### config.mk
export PLATFORM = asap7
export DESIGN_NAME = serial_pattern_tx
export DESIGN_NICKNAME = d
export VERILOG_FILES = /design/src/rtl/serial_pattern_pkg.sv /design/src/rtl/serial_pattern_tx_piso.sv /design/src/rtl/serial_pattern_tx.sv
export SDC_FILE = /design/constraint.sdc
export NUM_CORES = 1
export LEC_CHECK = 0
export BUFFER_PORTS_ARGS = -buffer_cell BUFx2_ASAP7_75t_R
export CAP_MARGIN = 10
export CORE_AREA = 1 1 7 7.2
export CORNER = BC
export DETAILED_ROUTE_END_ITERATION = 8
export DIE_AREA = 0 0 8 8.2
export PLACE_DENSITY = 0.77
export SLEW_MARGIN = 20
export SYNTH_ARGS = -nofsm -noshare
export SYNTH_HDL_FRONTEND = slang
export SYNTH_SLANG_ARGS = --single-unit
export TNS_END_PERCENT = 1
### constraint.sdc
# times in ps, capacitances in fF
create_clock -name i_clk -period 221 [get_ports i_clk]
set_input_delay 66.3 -clock i_clk [delete_from_list [all_inputs] [get_ports i_clk]]
set_output_delay 66.3 -clock i_clk [all_outputs]
set_load 2 [all_outputs]
### src/rtl/serial_pattern_pkg.sv
// Shared definitions for the serial pattern transmitter.
//   state_t          : FSM state encoding (IDLE, SHIFT, GAP, DONE)
//   DEFAULT_IDLE_BIT : line level when nothing is being sent
//   eff_repeats()    : maps a requested repeat count to the number actually sent
package serial_pattern_pkg;

    typedef enum logic [1:0] {
        S_IDLE  = 2'd0,
        S_SHIFT = 2'd1,
        S_GAP   = 2'd2,
        S_DONE  = 2'd3
    } state_t;

    localparam logic DEFAULT_IDLE_BIT = 1'b0;

    // A request for zero repetitions still sends the pattern once.
    function automatic int unsigned eff_repeats(input int unsigned n);
        return (n == 0) ? 32'd1 : n;
    endfunction

endpackage

### src/rtl/serial_pattern_tx_piso.sv
// Parallel-in / serial-out shift register, MSB first.
//   i_clk, i_rst  : clock, synchronous active-high reset
//   i_load        : load i_data (has priority over i_shift)
//   i_shift       : shift left by one, zero fill
//   i_data        : parallel word to load
//   o_serial_next : MSB the register will hold after the coming edge
module piso_shift_reg #(
    parameter int unsigned WIDTH = 8
) (
    input  logic             i_clk,
    input  logic             i_rst,
    input  logic             i_load,
    input  logic             i_shift,
    input  logic [WIDTH-1:0] i_data,
    output logic             o_serial_next
);

    logic [WIDTH-1:0] r_sr;
    logic [WIDTH-1:0] w_sr_d;

    always_comb begin
        w_sr_d = r_sr;
        if (i_load) begin
            w_sr_d = i_data;
        end else if (i_shift) begin
            w_sr_d = {r_sr[WIDTH-2:0], 1'b0};
        end
    end

    always_ff @(posedge i_clk) begin
        if (i_rst) begin
            r_sr <= '0;
        end else begin
            r_sr <= w_sr_d;
        end
    end

    // The top registers its output bit, so it needs the value the MSB is about to take.
    assign o_serial_next = w_sr_d[WIDTH-1];

endmodule

### src/rtl/serial_pattern_tx.sv
// Serial bit-pattern transmitter.
// Accepts a WIDTH-bit pattern and a repeat count over valid/ready, then sends the
// pattern MSB-first one bit per clock, N times, with GAP idle cycles between
// repetitions, followed by a one-cycle done pulse.
//   i_clk, i_rst    : clock, synchronous active-high reset
//   i_start_valid   : transmit request
//   o_start_ready   : request can be accepted (combinational)
//   i_pattern       : bits to send, captured on accept
//   i_repeat_n      : number of transmissions (0 behaves as 1)
//   o_out           : serial data (registered)
//   o_out_valid     : o_out carries a pattern bit (registered)
//   o_busy          : FSM not idle
//   o_done          : one-cycle pulse after the final bit (registered)
module serial_pattern_tx
    import serial_pattern_pkg::*;
#(
    parameter int unsigned WIDTH    = 8,
    parameter int unsigned CNT_W    = 4,
    parameter int unsigned GAP      = 1,
    parameter logic        IDLE_BIT = DEFAULT_IDLE_BIT
) (
    input  logic             i_clk,
    input  logic             i_rst,
    input  logic             i_start_valid,
    output logic             o_start_ready,
    input  logic [WIDTH-1:0] i_pattern,
    input  logic [CNT_W-1:0] i_repeat_n,
    output logic             o_out,
    output logic             o_out_valid,
    output logic             o_busy,
    output logic             o_done
);

    localparam int unsigned BIT_W    = $clog2(WIDTH);
    localparam int unsigned GAP_W    = (GAP > 1) ? $clog2(GAP) : 1;
    localparam int unsigned GAP_LAST = (GAP > 0) ? GAP - 1 : 0;

    state_t             r_state;
    state_t             w_state_d;
    logic [BIT_W-1:0]   r_bit_cnt;
    logic [GAP_W-1:0]   r_gap_cnt;
    logic [CNT_W-1:0]   r_reps_left;
    logic [WIDTH-1:0]   r_pattern;
    logic               r_out;
    logic               r_out_valid;
    logic               r_done;

    logic               w_accept;
    logic               w_last_bit;
    logic               w_last_rep;
    logic               w_gap_end;
    logic               w_load;
    logic               w_shift;
    logic [WIDTH-1:0]   w_load_data;
    logic               w_serial_next;
    logic               w_out_d;
    logic               w_out_valid_d;
    logic               w_done_d;

    assign o_start_ready = (r_state == S_IDLE) && !i_rst;
    assign w_accept      = i_start_valid && o_start_ready;
    assign w_last_bit    = (r_state == S_SHIFT) && (r_bit_cnt == BIT_W'(WIDTH - 1));
    assign w_last_rep    = (r_reps_left == CNT_W'(1));
    assign w_gap_end     = (r_state == S_GAP) && (r_gap_cnt == GAP_W'(GAP_LAST));

    // Reload from the held copy for every repetition after the first.
    assign w_load      = w_accept || w_gap_end ||
                         (w_last_bit && !w_last_rep && (GAP == 0));
    assign w_shift     = (r_state == S_SHIFT) && !w_load;
    assign w_load_data = w_accept ? i_pattern : r_pattern;

    piso_shift_reg #(
        .WIDTH (WIDTH)
    ) u_piso (
        .i_clk         (i_clk),
        .i_rst         (i_rst),
        .i_load        (w_load),
        .i_shift       (w_shift),
        .i_data        (w_load_data),
        .o_serial_next (w_serial_next)
    );

    // State register
    always_ff @(posedge i_clk) begin
        if (i_rst) begin
            r_state <= S_IDLE;
        end else begin
            r_state <= w_state_d;
        end
    end

    // Next-state logic
    always_comb begin
        w_state_d = r_state;
        case (r_state)
            S_IDLE: begin
                if (w_accept) begin
                    w_state_d = S_SHIFT;
                end
            end
            S_SHIFT: begin
                if (w_last_bit) begin
                    if (w_last_rep) begin
                        w_state_d = S_DONE;
                    end else if (GAP > 0) begin
                        w_state_d = S_GAP;
                    end
                end
            end
            S_GAP: begin
                if (w_gap_end) begin
                    w_state_d = S_SHIFT;
                end
            end
            S_DONE: begin
                w_state_d = S_IDLE;
            end
            default: begin
                w_state_d = S_IDLE;
            end
        endcase
    end

    // Output logic, evaluated on the next state so the outputs can be registered
    always_comb begin
        w_out_d       = IDLE_BIT;
        w_out_valid_d = 1'b0;
        w_done_d      = 1'b0;
        if (w_state_d == S_SHIFT) begin
            w_out_d       = w_serial_next;
            w_out_valid_d = 1'b1;
        end
        if (w_state_d == S_DONE) begin
            w_done_d = 1'b1;
        end
    end

    always_ff @(posedge i_clk) begin
        if (i_rst) begin
            r_bit_cnt   <= '0;
            r_gap_cnt   <= '0;
            r_reps_left <= '0;
            r_pattern   <= '0;
            r_out       <= IDLE_BIT;
            r_out_valid <= 1'b0;
            r_done      <= 1'b0;
        end else begin
            r_out       <= w_out_d;
            r_out_valid <= w_out_valid_d;
            r_done      <= w_done_d;

            if (r_state == S_SHIFT && !w_last_bit) begin
                r_bit_cnt <= r_bit_cnt + BIT_W'(1);
            end else begin
                r_bit_cnt <= '0;
            end

            if (r_state == S_GAP && !w_gap_end) begin
                r_gap_cnt <= r_gap_cnt + GAP_W'(1);
            end else begin
                r_gap_cnt <= '0;
            end

            if (w_accept) begin
                r_pattern   <= i_pattern;
                r_reps_left <= CNT_W'(eff_repeats(32'(i_repeat_n)));
            end else if (w_last_bit) begin
                r_reps_left <= r_reps_left - CNT_W'(1);
            end
        end
    end

    assign o_out       = r_out;
    assign o_out_valid = r_out_valid;
    assign o_done      = r_done;
    assign o_busy      = (r_state != S_IDLE);

endmodule
==> results of run 1 <==
==> state kept, by name, summed over array words and instances (netlist names) <==
| signal | cells |
|---|---|
| o_out | 1 |
| u_piso.r_sr | 8 |
| r_reps_left | 4 |
| r_gap_cnt | 1 |
| r_pattern | 8 |
| r_state | 2 |
| o_done | 1 |
| o_out_valid | 1 |
| r_bit_cnt | 3 |
==> power by group through the flow <==
stage          logic [mW]  registers [mW]  clock network (mW)
3_5_place_dp       0.0636           0.228                   0
4_1_cts            0.0639           0.221               0.122
5_1_grt            0.0668           0.221               0.128
6_report           0.0639           0.221               0.122
3_3_place_gp       0.0627           0.228                   0
2_1_floorplan      0.0545           0.226                   0
==> per-layer routing <==
| metal | global-route usage | vias up | share of wire | wire, um |
|---|---|---|---|---|
| M2 | 0.137 | 703 | 0.40 | 122 |
| M6 | 0 | 0 | 0 | 0 |
| M5 | 0.0357 | 0 | 0.052 | 16 |
| M4 | 0.0246 | 16 | 0.081 | 25 |
| M3 | 0.118 | 65 | 0.46 | 143 |
| M1 | - | 520 | - | - |
| M7 | 0 | - | 0 | 0 |
==> layout by cell type (no fill, tap or decap), types with 3 or more instances in the layout <==
cell type  instances
AND2x2             3
OAI21x1            3
NOR2x1             4
BUFx2             25
AND4x1             4
INVx1             11
AND3x1             8
AOI21x1            4
AO21x1             5
AO22x2             3
DFFHQNx1          29
OA211x2           13
BUFx3              5
OAI22x1            5
NAND2x1            8
OR3x1              6
OA21x2             9
==> critical path, stage by stage (launching register included) <==
cell and delay, ps:
DFFHQNx1 56, NAND2x2 19, NOR2x1 9, BUFx2 16
==> cell families after synthesis <==
logic type,Yosys count,share of synthesized area
AO/OA/AOI/OAI,44,0.270
AND/OR/NAND/NOR,38,0.192
flip-flops,29,0.444
buffers and inverters,20,0.0736
XOR/XNOR,2,0.0169
other,1,0.00230
==> layout make-up <==
class / count / area, sq um
clock buffer: 7 / 0.554
clock inverter: 1 / 0.0729
fill: 209 / 13.4
inverter: 12 / 0.539
multi-input combinational: 84 / 9.13
sequential: 29 / 8.46
tap: 44 / 1.28
tie: 1 / 0.0437
timing repair buffer: 24 / 1.82
==> how the worst min path moves through the flow <==
stage	end	slack (ps)
finish	r_pattern[0]$_SDFF_PP0_	43
global route	r_pattern[0]$_SDFF_PP0_	41
CTS	r_pattern[0]$_SDFF_PP0_	43
detailed placement	r_pattern[0]$_SDFF_PP0_	45
global placement	r_pattern[0]$_SDFF_PP0_	44
floorplan	r_pattern[0]$_SDFF_PP0_	43
==> results.txt, run 1 <==
share of cells above drive strength 1: 0.424
H-tree Lvls: 2
Worst Setup Start Kind: register
Placed Area: 21.3 sq um
Cell variety after synth: 29
post-route ant nets: 0
Detailed Routing Iterations Pass 1: 2
clock network power share: 0.300
CP Max Fanout: 5
I/O Buffers: 19
type of the worst setup path: reg2out
largest net degree at the start of global routing: 23
switching fraction of total power: 0.276
max-slew violation count: 0
outcome: finished clean
crit path to: o_start_ready
Layout Nets: 172
per-cell routed wire length: 1.52 um
Avg Cell Area, Syn: 0.142 sq um
Post-Syn Area: 19.0 sq um
Hold Crit Class: in2reg
Slew HR: 0.765
Detailed Route Iter0 Violations: 19
Worst Setup End Kind: output pin
die height: 8.20 um
fin area: 21.9 sq um
worst reg2reg setup slack: 21 ps
via count: 1304
power density cells: 18600 nW/um^2
final hold slack: 43.1 ps
final hold vios: 0
All-Layer GR Usage: 0.0638
total chip power: 407 uW
leak pwr: 13.0 nW
Place WS: 7.30 ps
count leader, synth: DFFHQNx1
Vias/cell: 6.46
die area: 65.6 sq um
internal power: 294 uW
switching pwr: 112 uW
Top FF cell, synth: DFFHQNx1
hold depth: 2
sequential-to-total area share from yosys stat: 0.444
Post-CTS Setup Bufs: 0
IO Count: 20
setup TNS: 0 ps
Synth area leaders: DFFHQNx1 44%, OA211x2 8.0%, OA21x2 4.8%
RSZ-0062 raised after global routing: false
placed cells: 194
min-delay src: i_pattern[0]
Post-synth ARST share: 0
R2R Path End: u_piso.r_sr[2]$_SDFFE_PP0P_
die width: 8 um
fin util: 0.621
clk sinks: 29
routability cong.: 0.483
n_diodes: 0
Tcrit/Tclk final: 0.925
post-synth top area share: 0.444
DRC viols: 0
Worst VDD drop: 4.28 mV
Detailed Place HPWL: 232 um
Rows: 22
Area growth syn-to-layout: 15.1%
synthesis-stage register bit count: 29
hold buffer count at cts: 0
vias in the first global route: 1250
first-pass GRT wire length: 535 um
Worst-Margin Slew: 75.0 ps
Skew-Pair Late Insertion Delay: 37 ps
Worst EP required: 155 ps
Comb power frac: 0.157
Initial Util: 0.539
Final setup viols: 0
Yosys warning count: 1
Fmax achieved: 4890 MHz
CTS tree: built
Post-Syn Nets: 149
Synth area leader: DFFHQNx1
Num CTS Buffers: 5
Arrival @ worst endpoint: 138 ps
Commonest cells post-synth: 29 x DFFHQNx1, 13 x OA211x2, 11 x INVx1
setup ws final: 16.5 ps
Min Clock Period, post-route: 204 ps
FF-to-FF Start: r_state[0]$_SDFF_PP0_
core area: 35.3 sq um
CTS root buf: BUFx2
Crit. Startpoint: r_state[0]$_SDFF_PP0_
maxcap violations: 0
sequential power share: 0.543
final std cells w/o fill: 202
PostCTS Resize Cnt: 0
Worst R2R Path Depth: 5
clock tree buffer depth: 2
Post-Syn Instances: 134
routed wire length: 308 um
Worst Skew: 2.83 ps
GR Overflow Total: 0
Reg clk slew, reported paths: 21 ps
Power figures use the tool's default switching activity.
==> run 2: changes to the inputs <==
--- a/config.mk
+++ b/config.mk
@@ -12,6 +12,7 @@
 export DETAILED_ROUTE_END_ITERATION = 8
 export DIE_AREA = 0 0 8 8.2
 export PLACE_DENSITY = 0.77
+export REMOVE_ABC_BUFFERS = 1
 export SLEW_MARGIN = 20
 export SYNTH_ARGS = -nofsm -noshare
 export SYNTH_HDL_FRONTEND = slang
==> run 2 against run 1 <==
Power shrank 2.3%. Sequential share of layout area grew 0.23 points. Non-clock buffer count shrank 1. Combinational power is essentially flat. Wire length grew 1.6%. Global-route usage grew 0.21 points. First-iteration DRC count shrank 5.3%. Highest routed layer unchanged. Worst setup slack lost 1.8 ps. Largest cell class unchanged.
==> results.txt, run 2 (synthesis results as in run 1) <==
per-cell routed wire length: 1.56 um (was 1.52 um)
Hold Crit Class: reg2reg (was in2reg)
final hold vios: 0 (unchanged)
Worst Setup End Kind: output pin (unchanged)
Worst VDD drop: 4.15 mV (was 4.28 mV)
top flop regs: r_pattern (8), u_piso.r_sr (8), r_reps_left (4) (unchanged)
Min Clock Period, post-route: 206 ps (was 204 ps)
n_diodes: 0 (unchanged)
Worst-Margin Slew: 69.7 ps (was 75.0 ps)
GR Overflow Total: 0 (unchanged)
PostCTS Resize Cnt: 0 (unchanged)
Fmax achieved: 4850 MHz (was 4890 MHz)
DRC viols: 0 (unchanged)
Final setup viols: 0 (unchanged)
core area: 35.3 sq um (unchanged)
FILL cells: 189 (was 209)
max-slew violation count: 0 (unchanged)
placed cells: 193 (was 194)
setup TNS: 0 ps (unchanged)
Detailed Route Iter0 Violations: 18 (was 19)
Reg clk slew, reported paths: 20 ps (was 21 ps)
Post-CTS Setup Bufs: 0 (unchanged)
Largest stage delay, worst path: 55 ps (was 56 ps)
die area: 65.6 sq um (unchanged)
Slew HR: 0.782 (was 0.765)
Initial Util: 0.539 (unchanged)
Vias/cell: 6.33 (was 6.46)
Worst path slowest cell: DFFHQNx1 (unchanged)
Detailed Place HPWL: 232 um (unchanged)
type of the worst setup path: reg2out (unchanged)
Worst EP required: 155 ps (about the same)
share of cells above drive strength 1: 0.420 (was 0.424)
leak pwr: 12.9 nW (was 13.0 nW)
RSZ-0062 raised after global routing: false (unchanged)
post-route ant nets: 0 (unchanged)
routability cong.: 0.497 (was 0.483)
CP Max Fanout: 6 (was 5)
H-tree Lvls: 2 (unchanged)
Arrival @ worst endpoint: 140 ps (was 138 ps)
total chip power: 397 uW (was 407 uW)
power density cells: 18200 nW/um^2 (was 18600 nW/um^2)
Skew-Pair Late Insertion Delay: 36 ps (was 37 ps)
crit path cell chain: NAND2x2 > NOR2x1 > BUFx2 (unchanged)
die height: 8.20 um (unchanged)
Area growth syn-to-layout: 14.4% (was 15.1%)
CTS tree: built (unchanged)
Worst Setup Start Kind: register (unchanged)
final hold slack: 44.1 ps (was 43.1 ps)
Worst Skew: 2.55 ps (was 2.83 ps)
Tcrit/Tclk final: 0.933 (was 0.925)
Detailed Routing Iterations Pass 1: 2 (unchanged)
Layout Nets: 171 (was 172)
first-pass GRT wire length: 543 um (was 535 um)
via count: 1272 (was 1304)
CTS root buf: BUFx2 (unchanged)
fin area: 21.8 sq um (was 21.9 sq um)
vias in the first global route: 1236 (was 1250)
maxcap violations: 0 (unchanged)
largest net degree at the start of global routing: 23 (unchanged)
most common cell after layout, fill and taps aside: DFFHQNx1 (unchanged)
Rows: 22 (unchanged)
Placed Area: 21.2 sq um (was 21.3 sq um)
outcome: finished clean (unchanged)
All-Layer GR Usage: 0.0658 (was 0.0638)
hold buffer count at cts: 0 (unchanged)
Num CTS Buffers: 5 (unchanged)
clock tree buffer depth: 2 (unchanged)
most frequent cells in the layout: 29 x DFFHQNx1, 27 x BUFx2, 13 x OA211x2, 11 x INVx1, 9 x OA21x2 (was 29 x DFFHQNx1, 25 x BUFx2, 13 x OA211x2, 11 x INVx1, 9 x OA21x2)
I/O Buffers: 19 (unchanged)
routed wire length: 313 um (was 308 um)
die width: 8 um (unchanged)
final std cells w/o fill: 201 (was 202)
clk sinks: 29 (unchanged)
IO Count: 20 (unchanged)
-- run 2: path summary, 6_finish.rpt --
kind	start	to	slack, ps	cells past startpoint
max reg2reg	r_state[0]$_SDFF_PP0_	u_piso.r_sr[2]$_SDFFE_PP0P_	30	5
min reg2reg	r_pattern[0]$_SDFF_PP0_	r_pattern[0]$_SDFF_PP0_	44	2
max	r_state[1]$_SDFF_PP0_	o_start_ready	15	3
min	r_pattern[0]$_SDFF_PP0_	r_pattern[0]$_SDFF_PP0_	44	2
-- run 2: worst max-delay path: cells and delay by family, from the launching register on --
| family | cells | cell delay [ps] |
|---|---|---|
| flip-flops | 1 | 55 |
| AND/OR/NAND/NOR | 2 | 31 |
| buffers and inverters | 1 | 16 |
-- run 2: power breakdown --
part           internal, mW  total [mW]  switching, mW
logic                0.0323      0.0636         0.0314
clock network        0.0475       0.113         0.0653
registers             0.212       0.221        0.00836
-- run 2: per-layer routing --
| metal | vias to the layer above | wire length [um] | GRT usage |
|---|---|---|---|
| M1 | 518 | - | - |
| M2 | 672 | 123 | 0.146 |
| M3 | 65 | 146 | 0.117 |
| M4 | 17 | 28 | 0.0240 |
| M5 | 0 | 15 | 0.0397 |
| M6 | 0 | 0 | 0 |
| M7 | - | 0 | 0 |
-- run 2: layout make-up --
cell class                 count  area, sq um  area share
clock buffer                   8        0.583      0.0268
inverter                      12        0.539      0.0248
multi-input combinational     84         9.13       0.419
sequential                    29         8.46       0.388
tap                           44         1.28      0.0589
tie                            1       0.0437     0.00201
timing repair buffer          23         1.74      0.0797
-- run 2: per-stage QoR --
stage           util  setup WS [ps]
4_1_cts        0.617           15.3
2_1_floorplan      -           25.3
5_1_grt        0.617           9.15
3_5_place_dp   0.600           9.94
6_report       0.617           14.7
3_3_place_gp   0.600           10.7
==> run 3: changes to the inputs <==
--- a/config.mk
+++ b/config.mk
@@ -11,6 +11,7 @@
 export CORNER = BC
 export DETAILED_ROUTE_END_ITERATION = 8
 export DIE_AREA = 0 0 8 8.2
+export GPL_TIMING_DRIVEN = 0
 export PLACE_DENSITY = 0.77
 export REMOVE_ABC_BUFFERS = 1
 export SLEW_MARGIN = 20
==> run 3 against run 2 <==
Combinational power fell by 4.4%. Global-route usage decreased by 0.42 points. Final cell count is 2.0% lower. Non-clock buffer count fell by 4. Clock skew hardly changed.
==> results.txt, run 3 (synthesis results as in run 1) <==
outcome: finished clean (unchanged)
Detailed Route Iter0 Violations: 16 (was 18)
total chip power: 394 uW (was 397 uW)
final hold vios: 0 (unchanged)
I/O Buffers: 19 (unchanged)
n_diodes: 0 (unchanged)
All-Layer GR Usage: 0.0617 (was 0.0658)
most common cell after layout, fill and taps aside: DFFHQNx1 (unchanged)
IO Count: 20 (unchanged)
per-cell routed wire length: 1.51 um (was 1.56 um)
most frequent cells in the layout: 29 x DFFHQNx1, 27 x BUFx2, 13 x OA211x2, 11 x INVx1, 9 x OA21x2 (unchanged)
placed cells: 189 (was 193)
Initial Util: 0.539 (unchanged)
first-pass GRT wire length: 519 um (was 543 um)
power density cells: 18400 nW/um^2 (was 18200 nW/um^2)
final std cells w/o fill: 197 (was 201)
top flop regs: r_pattern (8), u_piso.r_sr (8), r_reps_left (4) (unchanged)
Detailed Routing Iterations Pass 1: 2 (unchanged)
Slew HR: 0.763 (was 0.782)
Min Clock Period, post-route: 215 ps (was 206 ps)
Hold Crit Class: reg2reg (unchanged)
Detailed Place HPWL: 210 um (was 232 um)
routed wire length: 298 um (was 313 um)
routability cong.: 0.482 (was 0.497)
Worst Skew: 2.55 ps (about the same)
die width: 8 um (unchanged)
Tcrit/Tclk final: 0.974 (was 0.933)
PostCTS Resize Cnt: 0 (unchanged)
Fmax achieved: 4650 MHz (was 4850 MHz)
Vias/cell: 6.36 (was 6.33)
setup TNS: 0 ps (unchanged)
post-route ant nets: 0 (unchanged)
Worst-Margin Slew: 75.9 ps (was 69.7 ps)
die height: 8.20 um (unchanged)
worst reg2reg setup slack: 12 ps (was 30 ps)
CP Max Fanout: 8 (was 6)
clk sinks: 29 (unchanged)
die area: 65.6 sq um (unchanged)
Layout Nets: 167 (was 171)
share of cells above drive strength 1: 0.405 (was 0.420)
GR Overflow Total: 0 (unchanged)
vias in the first global route: 1262 (was 1236)
CTS root buf: BUFx2 (unchanged)
largest net degree at the start of global routing: 25 (was 23)
Worst Setup End Kind: output pin (unchanged)
Skew-Pair Late Insertion Delay: 35 ps (was 36 ps)
Worst VDD drop: 4.54 mV (was 4.15 mV)
leak pwr: 12.5 nW (was 12.9 nW)
CTS tree: built (unchanged)
Worst Setup Start Kind: register (unchanged)
Reg clk slew, reported paths: 19 ps (was 20 ps)
clock tree buffer depth: 2 (unchanged)
max-slew violation count: 0 (unchanged)
Worst EP required: 155 ps (about the same)
Rows: 22 (unchanged)
hold buffer count at cts: 0 (unchanged)
Arrival @ worst endpoint: 149 ps (was 140 ps)
Post-CTS Setup Bufs: 0 (unchanged)
via count: 1253 (was 1272)
core area: 35.3 sq um (unchanged)
DRC viols: 0 (unchanged)
RSZ-0062 raised after global routing: false (unchanged)
Num CTS Buffers: 5 (unchanged)
type of the worst setup path: reg2out (unchanged)
FILL cells: 187 (was 189)
Area growth syn-to-layout: 12.6% (was 14.4%)
maxcap violations: 0 (unchanged)
H-tree Lvls: 2 (unchanged)
Final setup viols: 0 (unchanged)
==> run 3: cell count changes in the layout (fill, tap and decap cells not counted) <==
cell / change
BUFx3: -4
==> run 3: cell type report <==
class,instances,area (sq um),share of cell area
sequential,29,8.46,0.395
timing repair buffer,19,1.39,0.0647
clock buffer,8,0.583,0.0272
tap,44,1.28,0.0599
tie,1,0.0437,0.00204
multi-input combinational,84,9.13,0.426
inverter,12,0.539,0.0252
==> run 3: per-layer routing <==
metal / vias up / global-route usage / wire, um
M1: 510 / - / -
M2: 676 / 0.134 / 126
M7: - / 0 / 0
M5: 0 / 0.0337 / 15
M6: 0 / 0 / 0
M3: 53 / 0.111 / 131
M4: 14 / 0.0270 / 25
==> run 3: worst paths after layout <==
kind,from,endpoint,cells past startpoint
worst max-delay path,r_state[0]$_SDFF_PP0_,o_start_ready,3
worst min-delay path,r_pattern[0]$_SDFF_PP0_,r_pattern[0]$_SDFF_PP0_,2
worst max register to register,r_state[0]$_SDFF_PP0_,u_piso.r_sr[2]$_SDFFE_PP0P_,5
worst min register to register,r_pattern[0]$_SDFF_PP0_,r_pattern[0]$_SDFF_PP0_,2
==> run 3: through the flow <==
| step | worst slack [ps] | hold WS (ps) | util | instance area, sq um |
|---|---|---|---|---|
| 2_1_floorplan | 25.3 | 42.9 | - | 18.2 |
| 6_report | 5.73 | 44.5 | 0.607 | 21.4 |
| 3_3_place_gp | -16.9 | 43.9 | 0.590 | 20.8 |
| 3_5_place_dp | -17.6 | 44.5 | 0.590 | 20.8 |
| 4_1_cts | 6.38 | 44.3 | 0.607 | 21.4 |
| 5_1_grt | 0.610 | 43.0 | 0.607 | 21.4 |
==> run 3: power by group <==
part           leakage, nW  switching [mW]  internal, mW
Clock                0.348          0.0641        0.0476
Combinational         7.46          0.0299        0.0309
Sequential            4.72         0.00906         0.212
Total                 12.5           0.103         0.291
==> run 3: worst max-delay path: stages, from the launching register on <==
cell and delay [ps]:
DFFHQNx1 63, NAND2x2 21, NOR2x1 9, BUFx2 17
